## src/rtl/freq_mult_exponential.sv

```systemverilog
// Frequency multiplier (f*2^n square wave on acc_out) driving an 8-term Horner
// e^x evaluator; each acc_out rising edge is a one-cycle tick on clk.
module freq_mult_exponential (
  input  logic        clk,
  input  logic        rst,
  input  logic        f,
  input  logic        adjust,
  input  logic [2:0]  n,
  output logic        valid,
  output logic        acc_out,
  output logic [7:0]  k,
  input  logic        start,
  input  logic [15:0] x,
  output logic        done,
  output logic [1:0]  intpart,
  output logic [15:0] fracpart
);

  typedef enum logic [1:0] {M_IDLE, M_WAIT1, M_COUNT, M_RUN} mst_t;
  typedef enum logic [1:0] {E_IDLE, E_CALC, E_HOLD} est_t;

  mst_t        mst;
  est_t        est;
  logic [2:0]  f_s;
  logic        f_rise;
  logic [2:0]  n_l;
  logic [7:0]  p, div, pshift, kcalc;
  logic        tick;
  logic [17:0] acc, nacc;
  logic [15:0] xl;
  logic [2:0]  i;
  logic [17:0] phi;
  logic [15:0] prod_unused;

  function automatic logic [17:0] coef(input logic [2:0] idx);
    case (idx)
      3'd0:    coef = 18'd65536;
      3'd1:    coef = 18'd65536;
      3'd2:    coef = 18'd32768;
      3'd3:    coef = 18'd10923;
      3'd4:    coef = 18'd2731;
      3'd5:    coef = 18'd546;
      3'd6:    coef = 18'd91;
      default: coef = 18'd13;
    endcase
  endfunction

  assign f_rise = f_s[1] & ~f_s[2];
  // shift amount reaches 8 for n=7, which empties the 8-bit period; clamp restores k=1
  assign pshift = p >> ({1'b0, n_l} + 4'd1);
  assign kcalc  = (pshift == 8'd0) ? 8'd1 : pshift;
  // tick coincides with the edge that drives acc_out 0->1
  assign tick   = (mst == M_RUN) && !adjust && (div == k - 8'd1) && !acc_out;

  assign {phi, prod_unused} = 34'(acc) * 34'(xl);
  assign nacc = phi + coef(i);

  always_ff @(posedge clk or negedge rst) begin
    if (!rst) f_s <= '0;
    else      f_s <= {f_s[1:0], f};
  end

  always_ff @(posedge clk or negedge rst) begin
    if (!rst) begin
      mst     <= M_IDLE;
      valid   <= 1'b0;
      acc_out <= 1'b0;
      k       <= '0;
      n_l     <= '0;
      p       <= '0;
      div     <= '0;
    end else if (adjust) begin
      valid   <= 1'b0;
      acc_out <= 1'b0;
      n_l     <= n;
      mst     <= M_WAIT1;
    end else begin
      case (mst)
        M_WAIT1: if (f_rise) begin
          p   <= '0;
          mst <= M_COUNT;
        end
        M_COUNT: if (f_rise) begin
          k     <= kcalc;
          valid <= 1'b1;
          div   <= '0;
          mst   <= M_RUN;
        end else if (p != 8'hff) begin
          p <= p + 8'd1;
        end
        M_RUN: if (div == k - 8'd1) begin
          div     <= '0;
          acc_out <= ~acc_out;
        end else begin
          div <= div + 8'd1;
        end
        default: ;
      endcase
    end
  end

  always_ff @(posedge clk or negedge rst) begin
    if (!rst) begin
      est      <= E_IDLE;
      acc      <= '0;
      xl       <= '0;
      i        <= '0;
      done     <= 1'b0;
      intpart  <= '0;
      fracpart <= '0;
    end else if (tick) begin
      case (est)
        E_IDLE: if (start) begin
          xl   <= x;
          acc  <= coef(3'd7);
          i    <= 3'd6;
          done <= 1'b0;
          est  <= E_CALC;
        end
        E_CALC: begin
          acc <= nacc;
          if (i == 3'd0) begin
            intpart  <= nacc[17:16];
            fracpart <= nacc[15:0];
            done     <= 1'b1;
            est      <= E_HOLD;
          end else begin
            i <= i - 3'd1;
          end
        end
        E_HOLD: if (!start) est <= E_IDLE;
        default: est <= E_IDLE;
      endcase
    end
  end

endmodule

```

## config.mk

```make
export PLATFORM = asap7
export DESIGN_NAME = freq_mult_exponential
export DESIGN_NICKNAME = d
export VERILOG_FILES = /design/src/rtl/freq_mult_exponential.sv
export SDC_FILE = /design/constraint.sdc
export NUM_CORES = 1
export LEC_CHECK = 0
export BUFFER_PORTS_ARGS = -buffer_cell BUFx4_ASAP7_75t_R
export CORE_MARGIN = 2.5
export CORE_UTILIZATION = 55
export CORNER = BC
export DETAILED_ROUTE_END_ITERATION = 7
export GPL_TIMING_DRIVEN = 0
export PLACE_DENSITY = 0.83
export SLEW_MARGIN = 20
export SYNTH_ARGS = -nofsm -noshare
export SYNTH_HDL_FRONTEND = slang
export SYNTH_SLANG_ARGS = --single-unit
```

## constraint.sdc

```tcl
# times in ps, capacitances in fF
create_clock -name clk -period 960 [get_ports clk]
set_input_delay 192 -clock clk [delete_from_list [all_inputs] [get_ports clk]]
set_output_delay 192 -clock clk [all_outputs]
set_load 2 [all_outputs]
```

==> run metrics, run 1 <==
status finished, final reports clean; Crit path largest cell delay 66 ps; Post-CTS Setup Inserts 0; total wire length 4600 um; Post-CTS Hold Buffers 0; maximum buffer depth of the clock tree 2; Hold Startpoint f_s[0]; DP HPWL 3840 um; #FFs+latches synth 91; FMAX 1150 MHz; Die X 24.8 um; Die H 24.8 um; crit-path most repeated cell FAx1; core area 383 sq um; CTS sink cnt 91; area grow syn2layout 7.23%; Routed WL per cell 2.11 um; Cell variety after synth 44; Starting DRT DRC Count 354; CTS root buf BUFx4; DRT antenna net count 0; final net count 2270; Setup TNS Final 0 ps; Worst Path Required 1002 ps; critical path's slowest cell FAx1; commonest non-fill, non-tap cell in the layout INVx1; slew of the pin with the lowest slew margin 212 ps; syn_area_per_cell 0.115 sq um; TritonCTS buffer count 9; # fillers 1903; I/O pin count 53; via count 15100; hold crit path type flop to flop; period utilization 0.904; yosys warns 1; CP Capture Type flop; fin crit period 868 ps; worst-path maximum fanout 10; vias in the first global route 14900; largest net degree at the start of global routing 92; critical path data arrival time 909 ps; sequential cell area 34.5 sq um; sequential area share after synthesis 0.160; critical path class flop to flop; CTS-repair resized insts 0; Core Rows 72; Initial Util 0.562; DRC 0; number of vias per cell 6.94; Setup-failing EPs final 0; R2R Setup Slk 92 ps; Worst-Skew Late Latency 55 ps; fin. max-slew vios 0; Cells after Synth 1880; Critical Path Start xl[5]; diodes inserted 0; clk_skew 6.13 ps; first-pass iteration count of the detailed router 6; most frequent cells in the layout INVx1, NOR2x1, FAx1, XNOR2x2, BUFx2; Worst slew margin 0.338; Synth Cell Area 215 sq um; CTS tree built; total track usage 0.0921; final hold vios 0; GR Overflow Total 0; Worst-path clk slew 23 ps; gpl congestion 0.598; area of the multi-input gates 155 sq um; critical path startpoint category flop; area of the die 614 sq um; max-cap viol count 0; setup repair after global routing missed its margin no; first-pass GRT wire length 7390 um; H-tree levels 3; reg2reg start xl[5]; share of cells above drive strength 1 0.278; port bufs 50
## through the flow
stage	worst slack (ps)	instances	instance area [sq um]	hold slack, ps	util
2_1_floorplan	169	1970	219	30.8	-
4_1_cts	98.5	2180	231	34.2	0.603
6_report	92.2	2180	231	35.0	0.603
5_1_grt	72.0	2180	231	36.1	0.603
3_5_place_dp	106	2164	229	33.7	0.596
3_3_place_gp	111	2164	229	33.8	0.596
## cell usage after synthesis (all sizes together)
cell	instances	share of area
AOI21	17	0.0092
AND3	37	0.015
OAI21	14	0.0076
BUF	95	0.033
OAI22	7	0.0047
INV	436	0.089
XOR2	47	0.035
OA222	1	0.00081
OA22	3	0.0020
AOI22	7	0.0047
AO22	2	0.0013
AND5	2	0.0011
AOI221	1	0.00095
DFFASRHQN	91	0.16
OR2	70	0.028
NAND2	77	0.031
OR4	17	0.0081
OA31	4	0.0041
AO221	4	0.0027
MAJ	41	0.025
NAND3	5	0.0037
NOR3	5	0.0037
AND4	9	0.0043
TIEHI	1	0.00020
OR3	49	0.020
XNOR2	97	0.072
OA211	20	0.011
AND2	48	0.020
AO31	3	0.0033
AO21	62	0.025
FA	215	0.20
NOR2	306	0.12
OA21	67	0.032
TIELO	1	0.00020
AOI211	6	0.0049
AO211	2	0.0022
AO32	11	0.0060
## layer usage
layer / track usage / routed length [um] / part of all wire
M7: 0 / 0 / 0
M6: 0 / 2 / 0.00044
M5: 0.0129 / 85 / 0.018
M4: 0.0281 / 651 / 0.14
M3: 0.206 / 2510 / 0.55
M2: 0.195 / 1350 / 0.29
## cell families after synthesis
logic type	after synthesis	share of synthesized area
compound gates	231	0.122
xor+xnor	144	0.107
fa+ha+maj	256	0.229
buf+inv	531	0.121
flops	91	0.160
other cells	2	0.000406
simple gates	625	0.260
## sequential cells by signal (all words and copies together) (netlist names)
signal and count:
acc 18, f_s 3, xl 16, fracpart 16, div 8, intpart 2
est 2, mst 2, done 1, acc_out 1, n_l 3, p 8
valid 1, k 7, i 3
## worst paths after layout
path	cells past startpoint	endpoint
min in group asynchronous	1	k[1]
min reg2reg	1	f_s[1]
min	1	f_s[1]
max reg2reg	33	acc[16]
max	33	acc[16]
max in group asynchronous	1	xl[7]
## layout make-up
| cell class | count | area share |
|---|---|---|
| sequential | 91 | 0.149 |
| tie | 92 | 0.0174 |
| buffer | 95 | 0.0305 |
| inverter | 436 | 0.0826 |
| tap | 144 | 0.0182 |
| clock inverter | 5 | 0.00410 |
| multi-input combinational | 1256 | 0.670 |
| timing repair buffer | 50 | 0.0221 |
| clock buffer | 11 | 0.00600 |
## worst max-delay path, delay by kind of cell, from the launching register on
| family | cells | cell delay, ps |
|---|---|---|
| AND/OR/NAND/NOR | 2 | 32 |
| flip-flops | 1 | 41 |
| XOR/XNOR | 3 | 89 |
| adder cells (fa/ha/maj) | 9 | 282 |
| AO/OA/AOI/OAI | 10 | 225 |
| buffers and inverters | 9 | 176 |
Power of run 1 is not shown: default switching activity piles up to over one toggle a cycle in this logic, so the estimate is an artifact.
==> run 2, diff against run 1 <==
--- a/config.mk
+++ b/config.mk
@@ -7,11 +7,11 @@
 export LEC_CHECK = 0
 export BUFFER_PORTS_ARGS = -buffer_cell BUFx4_ASAP7_75t_R
 export CORE_MARGIN = 2.5
-export CORE_UTILIZATION = 55
+export CORE_UTILIZATION = 60
 export CORNER = BC
 export DETAILED_ROUTE_END_ITERATION = 7
 export GPL_TIMING_DRIVEN = 0
-export PLACE_DENSITY = 0.83
+export PLACE_DENSITY = 0.89
 export SLEW_MARGIN = 20
 export SYNTH_ARGS = -nofsm -noshare
 export SYNTH_HDL_FRONTEND = slang
==> run 2 against run 1 <==
- via count increased by 0.53%
- non-clock buffer count unchanged
- sequential share of layout area is essentially flat
- fmax increased by 0.65%
- clock skew shrank 0.40 ps
- utilization rose by 5.3 points
- wire length fell by 0.30%
==> run metrics, run 2 (same netlist as run 1, synthesis figures left out) <==
status finished, final reports clean (unchanged); fin crit period 862 ps (was 868 ps); CTS tree built (unchanged); Worst slew margin 0.368 (was 0.338); M2 Wirelength 1280 um (was 1350 um); FMAX 1160 MHz (was 1150 MHz); Setup-failing EPs final 0 (unchanged); final hold vios 0 (unchanged); Worst-path clk slew 25 ps (was 23 ps); Starting DRT DRC Count 466 (was 354); Post-CTS Hold Buffers 0 (unchanged); via count 15200 (was 15100); hold crit path type flop to flop (unchanged); Die X 23.9 um (was 24.8 um); total wire length 4580 um (was 4600 um); diodes inserted 0 (unchanged); Worst-Skew Late Latency 55 ps (about the same); Top Registers acc: 18 flops, fracpart: 16 flops, xl: 16 flops (unchanged); critical path startpoint category flop (unchanged); DRT antenna net count 0 (unchanged); DRC 0 (unchanged); Crit path largest cell delay 62 ps (was 66 ps); first-pass GRT wire length 7340 um (was 7390 um); Routed WL per cell 2.11 um (about the same); max-cap viol count 0 (unchanged); setup repair after global routing missed its margin no (unchanged); largest net degree at the start of global routing 92 (unchanged); CTS sink cnt 91 (unchanged); total track usage 0.0963 (was 0.0921); Post-CTS Setup Inserts 0 (unchanged); clk_skew 5.73 ps (was 6.13 ps); fin. max-slew vios 0 (unchanged); Die H 23.9 um (was 24.8 um); I/O pin count 53 (unchanged); Setup TNS Final 0 ps (unchanged); critical path class flop to flop (unchanged); period utilization 0.898 (was 0.904); core area 352 sq um (was 383 sq um); area of the die 573 sq um (was 614 sq um); critical path data arrival time 901 ps (was 909 ps); H-tree levels 3 (unchanged); CTS-repair resized insts 0 (unchanged); share of cells above drive strength 1 0.278 (unchanged); commonest non-fill, non-tap cell in the layout INVx1 (unchanged); most frequent cells in the layout INVx1, NOR2x1, FAx1, XNOR2x2, BUFx2 (unchanged); slew of the pin with the lowest slew margin 202 ps (was 212 ps); Largest register FFs 18 (unchanged); final net count 2270 (unchanged); critical path's slowest cell FAx1 (unchanged); Initial Util 0.612 (was 0.562); Core Rows 69 (was 72); crit-path most repeated cell FAx1 (unchanged); gpl congestion 0.605 (was 0.598); CP Capture Type flop (unchanged); area grow syn2layout 7.29% (was 7.23%); maximum buffer depth of the clock tree 2 (unchanged); area of the multi-input gates 155 sq um (unchanged); sequential cell area 34.5 sq um (unchanged); number of vias per cell 7.00 (was 6.94); CTS root buf BUFx4 (unchanged); TritonCTS buffer count 9 (unchanged); Most flops, register acc (unchanged); GR Overflow Total 0 (unchanged); vias in the first global route 15000 (was 14900); DP HPWL 3820 um (was 3840 um); first-pass iteration count of the detailed router 4 (was 6); M4 Wirelength 698 um (was 651 um); Worst Path Required 999 ps (was 1002 ps); # fillers 1596 (was 1903); port bufs 50 (unchanged); M3 WL 2510 um (unchanged); R2R Setup Slk 98 ps (was 92 ps); worst-path maximum fanout 10 (unchanged)
[run 2: routing by layer]
layer  GRT usage  vias to the layer above  share of wire
M3         0.218                     1114           0.55
M4        0.0277                      105           0.15
M5        0.0143                        2          0.021
M6             0                        0        0.00022
M7             0                        -              0
M1             -                     5401              -
M2         0.203                     8597           0.28
[run 2: worst max-delay path: cells and delay by family, from the launching register on]
family	cells	cell delay, ps
compound gates	10	226
xor+xnor	3	84
fa+ha+maj	9	278
buf+inv	9	174
flops	1	42
simple gates	2	32
[run 2: final cells by class]
type / count / area share
Clock inverter: 6 / 0.00663
Tap cell: 138 / 0.0174
Clock buffer: 10 / 0.00473
Inverter: 436 / 0.0826
Multi-Input combinational cell: 1256 / 0.669
Sequential cell: 91 / 0.149
Timing Repair Buffer: 50 / 0.0221
Tie cell: 92 / 0.0174
Buffer: 95 / 0.0305
[run 2: path summary, 6_finish.rpt]
| check | from | end | cells past startpoint |
|---|---|---|---|
| max | xl[5] | acc[17] | 33 |
| min in group asynchronous | rst | valid | 1 |
| max reg2reg | xl[5] | acc[17] | 33 |
| max in group asynchronous | rst | xl[9] | 1 |
| min reg2reg | f_s[0] | f_s[1] | 1 |
| min | f_s[0] | f_s[1] | 1 |
[run 2: through the flow]
stage / utilization / cells / area [sq um] / hold slack (ps) / setup WS (ps)
global placement: 0.649 / 2158 / 228 / 33.7 / 114
finish: 0.656 / 2174 / 231 / 35.1 / 97.9
global route: 0.656 / 2174 / 231 / 35.4 / 74.0
CTS: 0.656 / 2174 / 231 / 34.8 / 106
floorplan: - / 1970 / 219 / 30.8 / 169
detailed placement: 0.649 / 2158 / 228 / 34.1 / 111
Power of run 2 is left out for the same reason.
==> run 3, diff against run 2 <==
--- a/config.mk
+++ b/config.mk
@@ -5,6 +5,7 @@
 export SDC_FILE = /design/constraint.sdc
 export NUM_CORES = 1
 export LEC_CHECK = 0
+export ABC_AREA = 1
 export BUFFER_PORTS_ARGS = -buffer_cell BUFx4_ASAP7_75t_R
 export CORE_MARGIN = 2.5
 export CORE_UTILIZATION = 60
==> run 3 against run 2 <==
- register-to-register slack improved by 96 ps
- utilization rose by 0.31 points
- first-iteration DRC count is 27% lower
- synthesized cell count rose by 6.1%
- flip-flop and latch count stayed put
- via count is 1.2% higher
- fmax increased by 13%
- clock-buffer cell count stayed put
- synthesized area grew 1.1%
- critical endpoint is now acc[7]
- highest routed layer unchanged
==> run metrics, run 3 <==
hold endpoint f_s[1] (unchanged); M2 Wirelength 1250 um (was 1280 um); M4 Wirelength 771 um (was 698 um); sequential area share after synthesis 0.159 (was 0.160); total track usage 0.0955 (was 0.0963); diodes inserted 0 (unchanged); reg2reg start xl[4] (was xl[5]); #FFs+latches synth 91 (unchanged); compound-cell area share of the yosys netlist 0.130 (was 0.122); Die H 24.0 um (was 23.9 um); syn_area_per_cell 0.109 sq um (was 0.115 sq um); setup repair after global routing missed its margin no (unchanged); FMAX 1310 MHz (was 1160 MHz); status finished, final reports clean (unchanged); Setup TNS Final 0 ps (unchanged); count leader, synth INVx1 (unchanged); critical path startpoint category flop (unchanged); CTS sink cnt 91 (unchanged); Synth area leaders FAx1, NOR2x1, DFFASRHQNx1 (was FAx1, DFFASRHQNx1, NOR2x1); Layout Utilization 0.659 (was 0.656); Final Power 0.000771 W; critical path data arrival time 802 ps (was 901 ps); CP Buf/Inv Count 9 (unchanged); Cells after DPL 2273 (was 2158); total wire length 4530 um (was 4580 um); leakage power 156 nW; Routed WL per cell 1.98 um (was 2.11 um); vias in the first global route 15200 (was 15000); final hold vios 0 (unchanged); M3 WL 2390 um (was 2510 um); Worst path depth 30 (was 33); Top Registers acc: 18 flops, fracpart: 16 flops, xl: 16 flops (unchanged); Yosys top cell by area FAx1 (unchanged); max-cap viol count 0 (unchanged); Most used DFF post-synth DFFASRHQNx1 (unchanged); DP HPWL 3900 um (was 3820 um); pwr/cell area 3310 nW/um^2; Setup-failing EPs final 0 (unchanged); port bufs 51 (was 50); clk_skew 5.27 ps (was 5.73 ps); Post-CTS Hold Buffers 0 (unchanged); Worst-Skew Late Latency 51 ps (was 55 ps); Largest register FFs 18 (unchanged); Worst slew margin 0.422 (was 0.368); core area 353 sq um (was 352 sq um); CTS tree built (unchanged); H-tree levels 3 (unchanged); share of cells above drive strength 1 0.199 (was 0.278); Cells after Synth 1994 (was 1880); xor/xnor share of the synthesized area 0.0927 (was 0.107); critical path class flop to flop (unchanged); number of vias per cell 6.73 (was 7.00); yosys warns 1 (unchanged); Layout Cells excl Fill 2289 (was 2174); Die X 24.0 um (was 23.9 um); simple-gate portion of the synthesized area 0.275 (was 0.260); Starting DRT DRC Count 342 (was 466); Crit path largest cell delay 64 ps (was 62 ps); number of cells on the worst reg-to-reg path 30 (was 33); critical path's slowest cell FAx1 (unchanged); TritonCTS buffer count 9 (unchanged); commonest non-fill, non-tap cell in the layout INVx1 (unchanged); synth cell count leaders INVx1, NOR2x1, FAx1 (unchanged); Synth top area share 0.202 (was 0.204); maximum buffer depth of the clock tree 2 (unchanged); CP Capture Type flop (unchanged); final net count 2385 (was 2270); WHS 31.1 ps (was 35.1 ps); worst-path maximum fanout 10 (unchanged); reg-to-reg endpoint acc[7] (was acc[17]); Core Rows 69 (unchanged); Initial Util 0.616 (was 0.612); Synth Cell Area 218 sq um (was 215 sq um); via count 15400 (was 15200); GR Overflow Total 0 (unchanged); crit-path most repeated cell FAx1 (unchanged); Worst path top cell family by delay adder cells (unchanged); area grow syn2layout 6.96% (was 7.29%); I/O pin count 53 (unchanged); largest net degree at the start of global routing 92 (unchanged); Most flops, register acc (unchanged); period utilization 0.798 (was 0.898); DRC 0 (unchanged); Post-CTS Setup Inserts 0 (unchanged); R2R Setup Slk 194 ps (was 98 ps); Hold Startpoint f_s[0] (unchanged); CTS root buf BUFx4 (unchanged); adder-cell share of the synthesized area 0.205 (was 0.229); DRT antenna net count 0 (unchanged); Critical Path Start xl[4] (was xl[5]); first-pass GRT wire length 7390 um (was 7340 um); slew of the pin with the lowest slew margin 185 ps (was 202 ps); largest family of logic cells by synthesized area simple AND/OR/NAND/NOR gates (unchanged); hold crit path type flop to flop (unchanged); Max IR drop VDD 0.00162 V; gpl congestion 0.667 (was 0.605); fin crit period 766 ps (was 862 ps); Worst-path clk slew 25 ps (about the same); Cell variety after synth 40 (was 44); CTS-repair resized insts 0 (unchanged); Worst Path Required 996 ps (was 999 ps); hold path depth 1 (unchanged); DR top layer M6 (unchanged); fin. max-slew vios 0 (unchanged); area of the die 578 sq um (was 573 sq um); Post-synth ARST share 1.00 (unchanged); first-pass iteration count of the detailed router 4 (unchanged); most frequent cells in the layout INVx1, NOR2x1, FAx1, AO21x1, XOR2x2 (was INVx1, NOR2x1, FAx1, XNOR2x2, BUFx2)
[run 3: cell type report]
class / count / area [sq um]
plain buffers: 82 / 6.42
clock buffers: 10 / 0.991
clock inverters: 6 / 0.991
fillers: 1557 / 120
inverters: 542 / 23.8
multi-input cells: 1277 / 153
flip-flops and latches: 91 / 34.5
well taps: 138 / 4.02
tie cells: 92 / 4.02
repair buffers: 51 / 5.21
[run 3: worst max-delay path by stage]
stage	slack, ps	endpoint
after floorplan	258	acc[7]
after global placement	214	acc[7]
after detailed placement	204	acc[7]
after CTS	199	acc[7]
after global routing	162	acc[7]
final	194	acc[7]
[run 3: routing by layer]
metal | global-route usage | up-vias
M7 | 0 | -
M6 | 0 | 0
M5 | 0.0152 | 4
M4 | 0.0338 | 114
M3 | 0.210 | 1255
M2 | 0.202 | 8491
M1 | - | 5543
[run 3: logic make-up (layout without fill, tap and decap cells)]
kind of cell,after synthesis,in the layout
flip-flops,91,91
other,2,92
AO/OA/AOI/OAI,267,267
buffers and inverters,624,691
AND/OR/NAND/NOR,665,665
XOR/XNOR,125,125
adder cells (fa/ha/maj),220,220
[run 3: per-stage QoR]
| step | worst slack (ps) | cell area, sq um |
|---|---|---|
| finish | 194 | 233 |
| detailed placement | 204 | 231 |
| global placement | 214 | 231 |
| CTS | 199 | 233 |
| floorplan | 258 | 222 |
| global route | 162 | 233 |
[run 3: where the power goes]
part	leakage [nW]	switching, W	total (W)	internal (W)
Clock	1.18	0.0000541	0.0000827	0.0000285
Combinational	144	0.000334	0.000569	0.000234
Sequential	10.4	0.00000817	0.000120	0.000111
Total	156	0.000397	0.000771	0.000374
[run 3: worst reg2reg max path: cells and delay by family, from the launching register on]
| kind | cells | stage delay (ps) |
|---|---|---|
| simple gates | 5 | 77 |
| flops | 1 | 42 |
| buf+inv | 9 | 163 |
| xor+xnor | 3 | 101 |
| compound gates | 4 | 72 |
| fa+ha+maj | 9 | 298 |
Power figures use the tool's default switching activity.
